--- config.mk ---
export PLATFORM = asap7
export DESIGN_NAME = pc_branch_ctrl_flat
export DESIGN_NICKNAME = d
export VERILOG_FILES = /design/src/rtl/pc_branch_ctrl_if.sv /design/src/rtl/pc_branch_ctrl.sv /design/src/flat_wrapper.sv
export SDC_FILE = /design/constraint.sdc
export NUM_CORES = 1
export LEC_CHECK = 0
export BUFFER_PORTS_ARGS = -buffer_cell BUFx4_ASAP7_75t_R
export CAP_MARGIN = 0
export CORE_AREA = 1.2 1.2 9.9 10.1
export CORNER = WC
export DETAILED_ROUTE_END_ITERATION = 16
export DIE_AREA = 0 0 11.1 11.3
export GPL_ROUTABILITY_DRIVEN = 1
export GPL_TIMING_DRIVEN = 0
export PLACE_DENSITY_LB_ADDON = 0.05
export RECOVER_POWER = 50
export SYNTH_ARGS = -nofsm -noshare
export SYNTH_HDL_FRONTEND = slang
export SYNTH_SLANG_ARGS = --single-unit
--- constraint.sdc ---
# times in ps, capacitances in fF
create_clock -name clk -period 860 [get_ports clk]
set_input_delay 258 -clock clk [delete_from_list [all_inputs] [get_ports clk]]
set_output_delay 258 -clock clk [all_outputs]
set_load 2 [all_outputs]
--- src/rtl/pc_branch_ctrl_if.sv ---
// rtl/pc_branch_ctrl_if.sv - decode-side bus between the decoder and the PC/branch controller
interface pc_branch_ctrl_if;
    logic        i_stall;
    logic        i_branch;
    logic        i_branch_reg;
    logic [2:0]  i_ccc;
    logic [8:0]  i_imm9;
    logic [15:0] i_reg_target;
    logic        i_halt;
    logic [2:0]  i_flags;
    logic [2:0]  i_flags_next;
    logic        i_flags_wen;
    logic [15:0] o_pc;
    logic [15:0] o_pc_plus2;
    logic        o_taken;
    logic        o_flush;
    logic        o_halted;

    modport master (
        output i_stall, i_branch, i_branch_reg, i_ccc, i_imm9, i_reg_target,
               i_halt, i_flags, i_flags_next, i_flags_wen,
        input  o_pc, o_pc_plus2, o_taken, o_flush, o_halted
    );

    modport slave (
        input  i_stall, i_branch, i_branch_reg, i_ccc, i_imm9, i_reg_target,
               i_halt, i_flags, i_flags_next, i_flags_wen,
        output o_pc, o_pc_plus2, o_taken, o_flush, o_halted
    );
endinterface

--- src/rtl/pc_branch_ctrl.sv ---
// rtl/pc_branch_ctrl.sv - program counter with conditional B/BR redirect, one-cycle flush and halt
module pc_branch_ctrl #(
    parameter logic [15:0] RESET_PC = 16'h0000
) (
    input  logic              clk,
    input  logic              rst,
    pc_branch_ctrl_if.slave   bus
);

    typedef enum logic [1:0] {
        ST_RUN   = 2'd0,
        ST_FLUSH = 2'd1,
        ST_HALT  = 2'd2
    } state_t;

    state_t      r_state;
    state_t      w_state_nxt;
    logic [15:0] r_pc;
    logic [15:0] w_pc_nxt;
    logic [2:0]  w_flags_eff;
    logic        w_z;
    logic        w_v;
    logic        w_n;
    logic        w_cond;
    logic [15:0] w_pc_plus2;
    logic [15:0] w_br_target;
    logic        w_taken;

    // A flag write in the same cycle as the branch must be visible to it.
    assign w_flags_eff = bus.i_flags_wen ? bus.i_flags_next : bus.i_flags;
    assign w_z         = w_flags_eff[2];
    assign w_v         = w_flags_eff[1];
    assign w_n         = w_flags_eff[0];

    always_comb begin
        w_cond = 1'b1;
        case (bus.i_ccc)
            3'b000:  w_cond = ~w_z;
            3'b001:  w_cond = w_z;
            3'b010:  w_cond = ~w_z & ~w_n;
            3'b011:  w_cond = w_n;
            3'b100:  w_cond = w_z | ~w_n;
            3'b101:  w_cond = w_z | w_n;
            3'b110:  w_cond = w_v;
            default: w_cond = 1'b1;
        endcase
    end

    assign w_pc_plus2  = r_pc + 16'd2;
    assign w_br_target = w_pc_plus2 + {{6{bus.i_imm9[8]}}, bus.i_imm9, 1'b0};

    always_comb begin
        w_state_nxt = r_state;
        w_pc_nxt    = r_pc;
        w_taken     = 1'b0;
        if (!bus.i_stall) begin
            case (r_state)
                ST_RUN: begin
                    if (bus.i_halt) begin
                        w_state_nxt = ST_HALT;
                    end else if (bus.i_branch_reg) begin
                        // BR shadows a simultaneous B even when BR's condition fails.
                        if (w_cond) begin
                            w_pc_nxt    = bus.i_reg_target;
                            w_taken     = 1'b1;
                            w_state_nxt = ST_FLUSH;
                        end else begin
                            w_pc_nxt = w_pc_plus2;
                        end
                    end else if (bus.i_branch && w_cond) begin
                        w_pc_nxt    = w_br_target;
                        w_taken     = 1'b1;
                        w_state_nxt = ST_FLUSH;
                    end else begin
                        w_pc_nxt = w_pc_plus2;
                    end
                end
                ST_FLUSH: begin
                    w_pc_nxt    = w_pc_plus2;
                    w_state_nxt = ST_RUN;
                end
                ST_HALT: begin
                    w_state_nxt = ST_HALT;
                end
                default: begin
                    w_state_nxt = ST_RUN;
                end
            endcase
        end
    end

    always_ff @(posedge clk or negedge rst) begin
        if (!rst) begin
            r_state <= ST_RUN;
            r_pc    <= RESET_PC;
        end else begin
            r_state <= w_state_nxt;
            r_pc    <= w_pc_nxt;
        end
    end

    assign bus.o_pc       = r_pc;
    assign bus.o_pc_plus2 = w_pc_plus2;
    assign bus.o_taken    = w_taken;
    assign bus.o_flush    = (r_state == ST_FLUSH);
    assign bus.o_halted   = (r_state == ST_HALT);

endmodule

--- src/flat_wrapper.sv ---
// flat-port wrapper written by rule: the top's interface ports become plain ports
module pc_branch_ctrl_flat 
#(
    parameter logic [15:0] RESET_PC = 16'h0000
)
  (clk, rst, bus_i_stall, bus_i_branch, bus_i_branch_reg, bus_i_ccc, bus_i_imm9, bus_i_reg_target, bus_i_halt, bus_i_flags, bus_i_flags_next, bus_i_flags_wen, bus_o_pc, bus_o_pc_plus2, bus_o_taken, bus_o_flush, bus_o_halted);
  pc_branch_ctrl_if bus_i ();
  input  logic clk;
  input  logic rst;
  input wire logic [$bits(bus_i.i_stall)-1:0] bus_i_stall;
  input wire logic [$bits(bus_i.i_branch)-1:0] bus_i_branch;
  input wire logic [$bits(bus_i.i_branch_reg)-1:0] bus_i_branch_reg;
  input wire logic [$bits(bus_i.i_ccc)-1:0] bus_i_ccc;
  input wire logic [$bits(bus_i.i_imm9)-1:0] bus_i_imm9;
  input wire logic [$bits(bus_i.i_reg_target)-1:0] bus_i_reg_target;
  input wire logic [$bits(bus_i.i_halt)-1:0] bus_i_halt;
  input wire logic [$bits(bus_i.i_flags)-1:0] bus_i_flags;
  input wire logic [$bits(bus_i.i_flags_next)-1:0] bus_i_flags_next;
  input wire logic [$bits(bus_i.i_flags_wen)-1:0] bus_i_flags_wen;
  output wire logic [$bits(bus_i.o_pc)-1:0] bus_o_pc;
  output wire logic [$bits(bus_i.o_pc_plus2)-1:0] bus_o_pc_plus2;
  output wire logic [$bits(bus_i.o_taken)-1:0] bus_o_taken;
  output wire logic [$bits(bus_i.o_flush)-1:0] bus_o_flush;
  output wire logic [$bits(bus_i.o_halted)-1:0] bus_o_halted;
  assign bus_i.i_stall = bus_i_stall;
  assign bus_i.i_branch = bus_i_branch;
  assign bus_i.i_branch_reg = bus_i_branch_reg;
  assign bus_i.i_ccc = bus_i_ccc;
  assign bus_i.i_imm9 = bus_i_imm9;
  assign bus_i.i_reg_target = bus_i_reg_target;
  assign bus_i.i_halt = bus_i_halt;
  assign bus_i.i_flags = bus_i_flags;
  assign bus_i.i_flags_next = bus_i_flags_next;
  assign bus_i.i_flags_wen = bus_i_flags_wen;
  assign bus_o_pc = bus_i.o_pc;
  assign bus_o_pc_plus2 = bus_i.o_pc_plus2;
  assign bus_o_taken = bus_i.o_taken;
  assign bus_o_flush = bus_i.o_flush;
  assign bus_o_halted = bus_i.o_halted;
  pc_branch_ctrl #(.RESET_PC(RESET_PC)) u_core (.clk(clk), .rst(rst), .bus(bus_i));
endmodule
# ---- After elaboration in Yosys (flattened, before gate mapping)
# Cells that the tools add are included.
dict set report op_classes {
  add_sub_neg 2
  n_eq_ne 11
  mux 18
  n_bitwise 6
  n_reduce_logical 6
}
# operator count
set op_table {}
lappend op_table {{16-bit two-way mux} 4}
lappend op_table {{16-bit one-hot mux with 2 select lines} 1}
lappend op_table {{16-bit adder} 1}
lappend op_table {{16-bit by 2-bit adder with 16-bit output (second input constant)} 1}
lappend op_table {{3-bit == test (second input constant)} 3}
lappend op_table {{2-bit two-way mux} 4}
lappend op_table {{4-bit by 3-bit != test with 1-bit output (second input constant)} 2}
lappend op_table {{1-bit one-hot mux with 7 select lines} 1}
lappend op_table {{3-bit by 2-bit == test with 1-bit output (second input constant)} 2}
lappend op_table {{1-bit two-way mux} 6}
lappend op_table {{3-bit AND reduction} 2}
lappend op_table {{2-bit one-hot mux with 2 select lines} 1}
lappend op_table {{3-bit by 1-bit == test with 1-bit output (second input constant)} 1}
lappend op_table {{3-bit zero test} 1}
lappend op_table {{3-bit two-way mux} 1}
lappend op_table {{1-bit NOT} 3}
lappend op_table {{2-bit by 1-bit == test with 1-bit output (second input constant)} 1}
lappend op_table {{2-bit == test (second input constant)} 1}
lappend op_table {{2-bit zero test} 1}
lappend op_table {{2-bit != test (second input constant)} 1}
lappend op_table {{1-bit OR} 2}
lappend op_table {{2-bit nonzero test} 1}
lappend op_table {{1-bit AND} 1}
lappend op_table {{1-bit logical AND} 1}
dict set report word_totals {
  register_bits 18
  out_inout_bits 35
  elab_cells 45
}

# ---- Logic depth before layout (Yosys ltp)
# Gate-level depths: netlist (run 1).
dict set report depth {
  depth_word 10
  mapped_depth 13
  ltp_nobuf 12
}

# ---- Worst setup path before layout (run 1)
# OpenSTA, ideal clock, no wires.
dict set report synth_timing {
  kind {input to output}
  start {input bus_i_flags_wen}
  end {output bus_o_taken}
  arrival_time_ps 550.0
  required_ps 602.0
  slack_ps 52.0
  cell_stages 7
  cell_sequence {AND2x2 > AO21x1 > AND2x2 > OR4x1 > NAND2x1 > OA211x2 > BUFx2}
}
dict set report synth_between {
  elab_chain_cells 10
  word_cells_on_any_way 14
}
# element line_no
set synth_rtl {}
lappend synth_rtl {{start: declaration} flat_wrapper.sv:19} ;# input wire logic [$bits(bus_i.i_flags_wen)-1:0] bus_i_flags_wen;
lappend synth_rtl {{3-bit two-way mux (*)} pc_branch_ctrl.sv:30} ;# assign w_flags_eff = bus.i_flags_wen ? bus.i_flags_next : bus.i_flags;
lappend synth_rtl {{1-bit NOT (on tied branches)} {pc_branch_ctrl.sv:40, pc_branch_ctrl.sv:42, pc_branch_ctrl.sv:38}}
lappend synth_rtl {{1-bit OR / 1-bit AND (equally long branches)} {pc_branch_ctrl.sv:42, pc_branch_ctrl.sv:40}}
lappend synth_rtl {{1-bit one-hot mux with 7 select lines (*)} pc_branch_ctrl.sv:37} ;# case (bus.i_ccc)
lappend synth_rtl {{1-bit logical AND} pc_branch_ctrl.sv:70} ;# end else if (bus.i_branch && w_cond) begin
lappend synth_rtl {{1-bit two-way mux} pc_branch_ctrl.sv:70}
lappend synth_rtl {{1-bit two-way mux (*)} pc_branch_ctrl.sv:61} ;# end else if (bus.i_branch_reg) begin
lappend synth_rtl {{1-bit two-way mux (*)} pc_branch_ctrl.sv:59} ;# if (bus.i_halt) begin
lappend synth_rtl {{1-bit two-way mux (*)} pc_branch_ctrl.sv:57} ;# case (r_state)
lappend synth_rtl {{1-bit two-way mux (*)} pc_branch_ctrl.sv:56} ;# if (!bus.i_stall) begin
lappend synth_rtl {{end: declaration} flat_wrapper.sv:22} ;# output wire logic [$bits(bus_i.o_taken)-1:0] bus_o_taken;
# Mark *: on every way between the ends. The rest lies on a longest branch, timed or not.

# ---- Worst setup path in the final report (run 1)
dict set report layout_timing {
  start {input bus_i_ccc[2]}
  end {output bus_o_taken}
}
dict set report layout_between {
  elab_chain_cells 8
  word_cells_on_any_way 15
}
# element line_no
set layout_rtl {}
lappend layout_rtl {{start: declaration} flat_wrapper.sv:13} ;# input wire logic [$bits(bus_i.i_ccc)-1:0] bus_i_ccc;
lappend layout_rtl {{3-bit == test (tied with other cells)} pc_branch_ctrl.sv:37}
lappend layout_rtl {{1-bit one-hot mux with 7 select lines (*)} pc_branch_ctrl.sv:37}
lappend layout_rtl {{1-bit logical AND} pc_branch_ctrl.sv:70}
lappend layout_rtl {{1-bit two-way mux} pc_branch_ctrl.sv:70}
lappend layout_rtl {{1-bit two-way mux (*)} pc_branch_ctrl.sv:61}
lappend layout_rtl {{1-bit two-way mux (*)} pc_branch_ctrl.sv:59}
lappend layout_rtl {{1-bit two-way mux (*)} pc_branch_ctrl.sv:57}
lappend layout_rtl {{1-bit two-way mux (*)} pc_branch_ctrl.sv:56}
# Marks and branches as above.

==> results of run 1 <==
## synthesized netlist by cell type, types with 4 or more instances
| master | instances |
|---|---|
| XNOR2x2_ASAP7_75t_R | 18 |
| AO32x1_ASAP7_75t_R | 9 |
| NAND2x1_ASAP7_75t_R | 28 |
| INVx1_ASAP7_75t_R | 42 |
| AO21x1_ASAP7_75t_R | 29 |
| OA211x2_ASAP7_75t_R | 8 |
| NOR3x1_ASAP7_75t_R | 5 |
| AND2x2_ASAP7_75t_R | 24 |
| OR3x1_ASAP7_75t_R | 9 |
| OR2x2_ASAP7_75t_R | 7 |
| DFFASRHQNx1_ASAP7_75t_R | 18 |
| AND4x1_ASAP7_75t_R | 10 |
| OR4x1_ASAP7_75t_R | 10 |
| AND3x1_ASAP7_75t_R | 23 |
| NOR2x1_ASAP7_75t_R | 5 |
| OAI21x1_ASAP7_75t_R | 13 |
| AOI211x1_ASAP7_75t_R | 9 |
| OA21x2_ASAP7_75t_R | 14 |
| BUFx2_ASAP7_75t_R | 21 |
| AND5x1_ASAP7_75t_R | 4 |
| AO221x1_ASAP7_75t_R | 15 |
## worst max-delay path by stage
stage,end,cells after the start
after global routing,bus_o_taken,9
final,bus_o_taken,9
after CTS,bus_o_taken,9
after floorplan,bus_o_taken,7
after global placement,bus_o_taken,9
after detailed placement,bus_o_taken,9
## sequential cells by signal, indices dropped and copies added, names as in the netlist
signal           flops
u_core.bus.o_pc     16
u_core.r_state       2
## worst max-delay path: stages
cell and delay, ps:
BUFx4_ASAP7_75t_R 35, INVx2_ASAP7_75t_R 18, OA211x2_ASAP7_75t_R 67, AOI211x1_ASAP7_75t_R 25
OR4x1_ASAP7_75t_R 40, NAND2x2_ASAP7_75t_R 18, OA211x2_ASAP7_75t_R 56, BUFx2_ASAP7_75t_R 33
BUFx4_ASAP7_75t_R 42
## layer usage
metal,vias up,wire (µm)
M4,49,126
M7,-,0
M2,2082,364
M1,1464,-
M5,0,43
M3,315,549
M6,0,0
## power breakdown
part           total (W)  leakage [nW]  internal, W  switching (W)
clock          0.0000123          6.13   0.00000586     0.00000639
sequential     0.0000371          43.6    0.0000296     0.00000742
combinational   0.000218           528     0.000112       0.000105
## metrics by stage
step                hold slack, ps  setup WS [ps]
global route                   104          0.313
CTS                           99.4           1.14
floorplan                     92.4           52.0
finish                         100           9.12
global placement              99.1          -52.9
detailed placement             100          -54.9
## cell type report
class                   count  area, µm²  area share [%]
inverters                  44       2.00            3.84
plain buffers              24       1.95            3.76
repair buffers             81       7.98            15.3
multi-input cells         266       30.2            58.1
tie cells                  18      0.787            1.51
flip-flops and latches     18       6.82            13.1
well taps                  64       1.87            3.59
clock buffers               4      0.394           0.757
## layout by cell type, fill, tap and decap left out, types with 3 or more instances in the layout
cell                     synthesis  routed
BUFx3_ASAP7_75t_R                2       3
AO21x1_ASAP7_75t_R              29      29
BUFx2_ASAP7_75t_R               21      32
DFFASRHQNx1_ASAP7_75t_R         18      18
XNOR2x2_ASAP7_75t_R             18      18
TIEHIx1_ASAP7_75t_R              1      18
NAND3x1_ASAP7_75t_R              3       3
AOI21x1_ASAP7_75t_R              3       3
AND5x1_ASAP7_75t_R               4       4
INVx1_ASAP7_75t_R               42      39
AOI211x1_ASAP7_75t_R             9       9
INVx2_ASAP7_75t_R                2       5
NOR3x1_ASAP7_75t_R               5       5
AO22x1_ASAP7_75t_R               3       3
OAI21x1_ASAP7_75t_R             13      13
AND4x1_ASAP7_75t_R              10      10
NOR2x1_ASAP7_75t_R               5       5
NAND2x1_ASAP7_75t_R             28      26
AO32x1_ASAP7_75t_R               9       9
OR2x2_ASAP7_75t_R                7       7
OR5x1_ASAP7_75t_R                3       3
AND2x2_ASAP7_75t_R              24      22
BUFx4_ASAP7_75t_R                1      70
AND3x1_ASAP7_75t_R              23      23
OR4x1_ASAP7_75t_R               10      10
AOI221x1_ASAP7_75t_R             3       3
AO221x1_ASAP7_75t_R             15      15
OR3x1_ASAP7_75t_R                9       9
OA21x2_ASAP7_75t_R              14      14
OA211x2_ASAP7_75t_R              8       8
## logic make-up (layout without fill, tap and decap cells)
family	count (synthesis)	after routing	share of synthesized area, %
adders and majority gates	3	3	1.33
other	1	18	0.108
buffers and inverters	68	153	9.26
xor gates and xnor gates	20	20	7.93
AOI/OAI and AO/OA	112	112	33.7
and+or+nand+nor	131	131	30.9
DFF	18	18	16.8
## repair_timing
action / 4_1_cts / 5_1_grt
resized for setup: 11 / 2
pin swaps: 7 / 7
setup endpoints to repair: 4 / 7
setup buffers: 7 / 3
==> metrics, run 1 <==
drt first pass iters 4; hold depth 1; actual transition at the worst max-transition pin 141 ps; remaining routing DRC violations 0; number of sinks driven by the clock tree 18; Worst Min Path Start u_core.bus.o_pc[5]; cell count after placement slightly above 500; RSZ-0062 raised after global routing no; max-cap violation count 0; Synth area leader DFFASRHQNx1_ASAP7_75t_R; Pwr Total roughly 0.00027 W; final standard cell area without fillers 52.0 µm²; number of register bits inferred by synthesis 18; Final nets approximately 500; Die Area between 100 and 150 µm²; wire length of the first global-routing pass approximately 1.7 mm; M2 Use GR between 20% and 30%; required time of the worst setup path about 600 ps; antenna diode instance count 0; VDD IR-drop max ~1500 µV; Final GP Congestion ~0.57; worst reg2reg path endpoint u_core.bus.o_pc[8]; startpoint of the lowest-slack register-to-register path u_core.bus.o_pc[1]; number of warning messages in the yosys log 1; Setup Crit Path Kind in2out; path depth of the worst reg2reg path 13; M4 track demand over resource in global routing approximately 2.5%; cts-stage hold buffer count 0; routed via count between 3000 and 4000; utilization of the core after routing 69.7%; Setup TNS 0 ps; maximum fanout along the worst path 5; chip width 11.1 µm; Post-DP HPWL between 800 and 900 µm; global routing usage on M3 22.5%; final instance count without filler cells around 520; Top FF cell, synth DFFASRHQNx1_ASAP7_75t_R; height of the die 11.3 µm; starting density of the core a little over half; Distinct cells, synth 38; GRT Residual Overflow 0; total wire length between 1 and 1.5 mm; Synth top area share between 10% and 20%; Clock Tree Buf Depth 2; area of the mapped netlist slightly above 40 µm²; register area share after synthesis 16.8%; worst setup path startpoint bus_i_ccc[2]; Leakage Power between 500 and 600 nW; clock skew 6.24 ps; synth top area cells DFFASRHQNx1_ASAP7_75t_R, XNOR2x2_ASAP7_75t_R, AO21x1_ASAP7_75t_R, NAND2x1_ASAP7_75t_R, AO221x1_ASAP7_75t_R; All-Layer GR Usage roughly a tenth; Final Max Tran Viols 0; remaining antenna violation count 0; via count normalized by instance count between 7 and 8; I/O pin count 76; most crowded layer after global routing M2; per-cell routed wire length ~2.1 µm; Slew headroom between 50% and 60%; largest net degree at the start of global routing 19; path class of the lowest-slack min-delay path reg2reg; clock buffer count from CTS 3; maximum clock frequency 1180 MHz; final critical-path required period between 800 and 900 ps; Final Hold Fails 0; Clock H-tree levels 1; startpoint class of the critical path input pin; synth-to-layout area growth 28.1%; fill cell total of the finished layout ~460; worst skew pair latency slightly below 70 ps; Cell Area, Placed ~50 µm²; layout cell share with drive strength beyond 1 between 40% and 50%; number of instances in the synthesized netlist around 350; worst reg-to-reg setup slack between 70 and 80 ps; kind of end point of the critical path primary output; clk slew on worst S/H paths approximately 52 ps; TritonCTS clock tree built; status complete, no violations; core box area around 75 µm²; total number of placement rows 32; Arr. time, crit path 593 ps; port buffer count 71; final critical-path share of the clock period a little over nine tenths; Root Buffer BUFx2_ASAP7_75t_R; DRC violation total after the first TritonRoute iteration 77; Final setup viols 0; average instance area after synthesis 0.115 µm²; areal power density over the cells a little over 5000 nW/µm²; Post-synth ARST share 100%; end of the worst hold path u_core.bus.o_pc[5]; vias in the first global route approximately 3700
Power figures use the tool's default switching activity.
==> run 2, diff against run 1 <==
--- a/config.mk
+++ b/config.mk
@@ -7,10 +7,10 @@
 export LEC_CHECK = 0
 export BUFFER_PORTS_ARGS = -buffer_cell BUFx4_ASAP7_75t_R
 export CAP_MARGIN = 0
-export CORE_AREA = 1.2 1.2 9.9 10.1
+export CORE_AREA = 1.2 1.2 10.5 10.7
 export CORNER = WC
 export DETAILED_ROUTE_END_ITERATION = 16
-export DIE_AREA = 0 0 11.1 11.3
+export DIE_AREA = 0 0 11.7 11.9
 export GPL_ROUTABILITY_DRIVEN = 1
 export GPL_TIMING_DRIVEN = 0
 export PLACE_DENSITY_LB_ADDON = 0.05
==> metrics, run 2 (same netlist as run 1, synthesis figures left out) <==
status complete, no violations; Post-DP HPWL just under 900 µm; number of sinks driven by the clock tree 18; area used by multi-input combinational logic about 30 µm²; largest net degree at the start of global routing 19; routed via count ~3900; VDD IR-drop max between 1500 and 2000 µV; maximum clock frequency ~1200 MHz; Leakage Power slightly below 600 nW; worst skew pair latency just over 70 ps; clock buffer count from CTS 3; Final setup viols 0; DRC violation total after the first TritonRoute iteration around 110; flip-flop count of the largest register after layout 16; Hold WS 99.6 ps; drt first pass iters 4; synth-to-layout area growth 28.7%; area occupied by registers slightly below 7 µm²; max-cap violation count 0; fill cell total of the finished layout approximately 530; RSZ-0062 raised after global routing no; total wire length 1.11 mm; actual transition at the worst max-transition pin 138 ps; Clock Tree Buf Depth 2; Clock H-tree levels 1; chip width between 10 and 15 µm; commonest non-fill, non-tap cells in the layout BUFx4_ASAP7_75t_R, INVx1_ASAP7_75t_R, BUFx2_ASAP7_75t_R, AO21x1_ASAP7_75t_R, NAND2x1_ASAP7_75t_R; I/O pin count 76; maximum fanout along the worst path 2; total number of placement rows 34; antenna diode instance count 0; height of the die about 12 µm; final critical-path share of the clock period a little over nine tenths; utilization of the core after routing about three fifths; via count normalized by instance count 7.36; Die Area between 100 and 150 µm²; worst reg-to-reg setup slack ~80 ps; wire length of the first global-routing pass 1.71 mm; Slew headroom 56.8%; TritonCTS clock tree built; starting density of the core between 40 and 50%; final critical-path required period between 800 and 900 ps; Final nets ~500; Final Max Tran Viols 0; Final GP Congestion around 0.59; Root Buffer BUFx2_ASAP7_75t_R; areal power density over the cells 5130 nW/µm²; remaining routing DRC violations 0; layout cell share with drive strength beyond 1 between 40% and 50%; Setup Crit Path Kind in2out; GRT Residual Overflow 0; worst setup slack before clock tree synthesis -52.1 ps; path class of the lowest-slack min-delay path reg2reg; startpoint class of the critical path input pin; clk slew on worst S/H paths about 57 ps; port buffer count 71; per-cell routed wire length around 2.1 µm; All-Layer GR Usage under 10%; remaining antenna violation count 0; vias in the first global route roughly 3600; Setup TNS 0 ps; Arr. time, crit path 592 ps; required time of the worst setup path around 600 ps; clock skew between 7 and 8 ps; kind of end point of the critical path primary output; core box area 84.8 µm²; most common cell after layout, fill and taps aside BUFx4_ASAP7_75t_R; post-layout worst setup margin about 9.6 ps; Final Hold Fails 0
run 2: report_power, final:
part / switching [W] / total, W / leakage (nW) / internal (W)
Clock: 0.00000681 / 0.0000127 / 6.13 / 0.00000587
Sequential: 0.00000665 / 0.0000363 / 43.6 / 0.0000296
Combinational: 0.000106 / 0.000219 / 530 / 0.000112
run 2: repair_timing:
action	4_1_cts	5_1_grt
resized for setup	6	6
setup buffers	6	6
hold buffers	0	0
setup endpoints to repair	4	6
pin swaps	5	9
run 2: layout make-up:
cell class	count	area share [%]
tie	18	1.51
sequential	18	13.1
buffer	24	3.74
timing repair buffer	83	15.5
inverter	44	3.82
tap	68	3.79
clock buffer	4	0.753
multi-input combinational	266	57.8
run 2: metal layers:
layer / up-vias / part of all wire [%] / track usage, % / wire, µm
M5: 0 / 3.6 / 2.30 / 40
M7: - / 0 / 0 / 0
M4: 47 / 11 / 2.59 / 123
M3: 257 / 49 / 19.6 / 549
M1: 1467 / - / - / -
M6: 0 / 0 / 0 / 0
M2: 2092 / 36 / 21.3 / 396
run 2: final timing paths:
check / start / to / depth (start not counted)
max reg2reg: u_core.bus.o_pc[1] / u_core.bus.o_pc[8] / 13
min in group asynchronous: rst / u_core.bus.o_pc[2] / 1
min reg2reg: u_core.bus.o_pc[5] / u_core.bus.o_pc[5] / 1
max in group asynchronous: rst / u_core.bus.o_pc[1] / 1
max: bus_i_flags_next[2] / bus_o_taken / 9
min: u_core.bus.o_pc[5] / u_core.bus.o_pc[5] / 1
run 2: critical path, cell delays in order:
cell	delay, ps
BUFx4_ASAP7_75t_R	35
AND2x4_ASAP7_75t_R	31
AO21x1_ASAP7_75t_R	36
AND2x2_ASAP7_75t_R	31
OR4x1_ASAP7_75t_R	68
NAND2x2_ASAP7_75t_R	27
OA211x2_ASAP7_75t_R	40
BUFx2_ASAP7_75t_R	29
BUFx4_ASAP7_75t_R	36
run 2: through the flow:
stage	cell area (µm²)	total power, W	instances
after global placement	50.6	0.000247	509
final	52.3	0.000268	525
after detailed placement	50.6	0.000249	509
after floorplan	41.4	0.000195	370
after CTS	51.7	0.000266	519
after global routing	52.3	0.000280	525
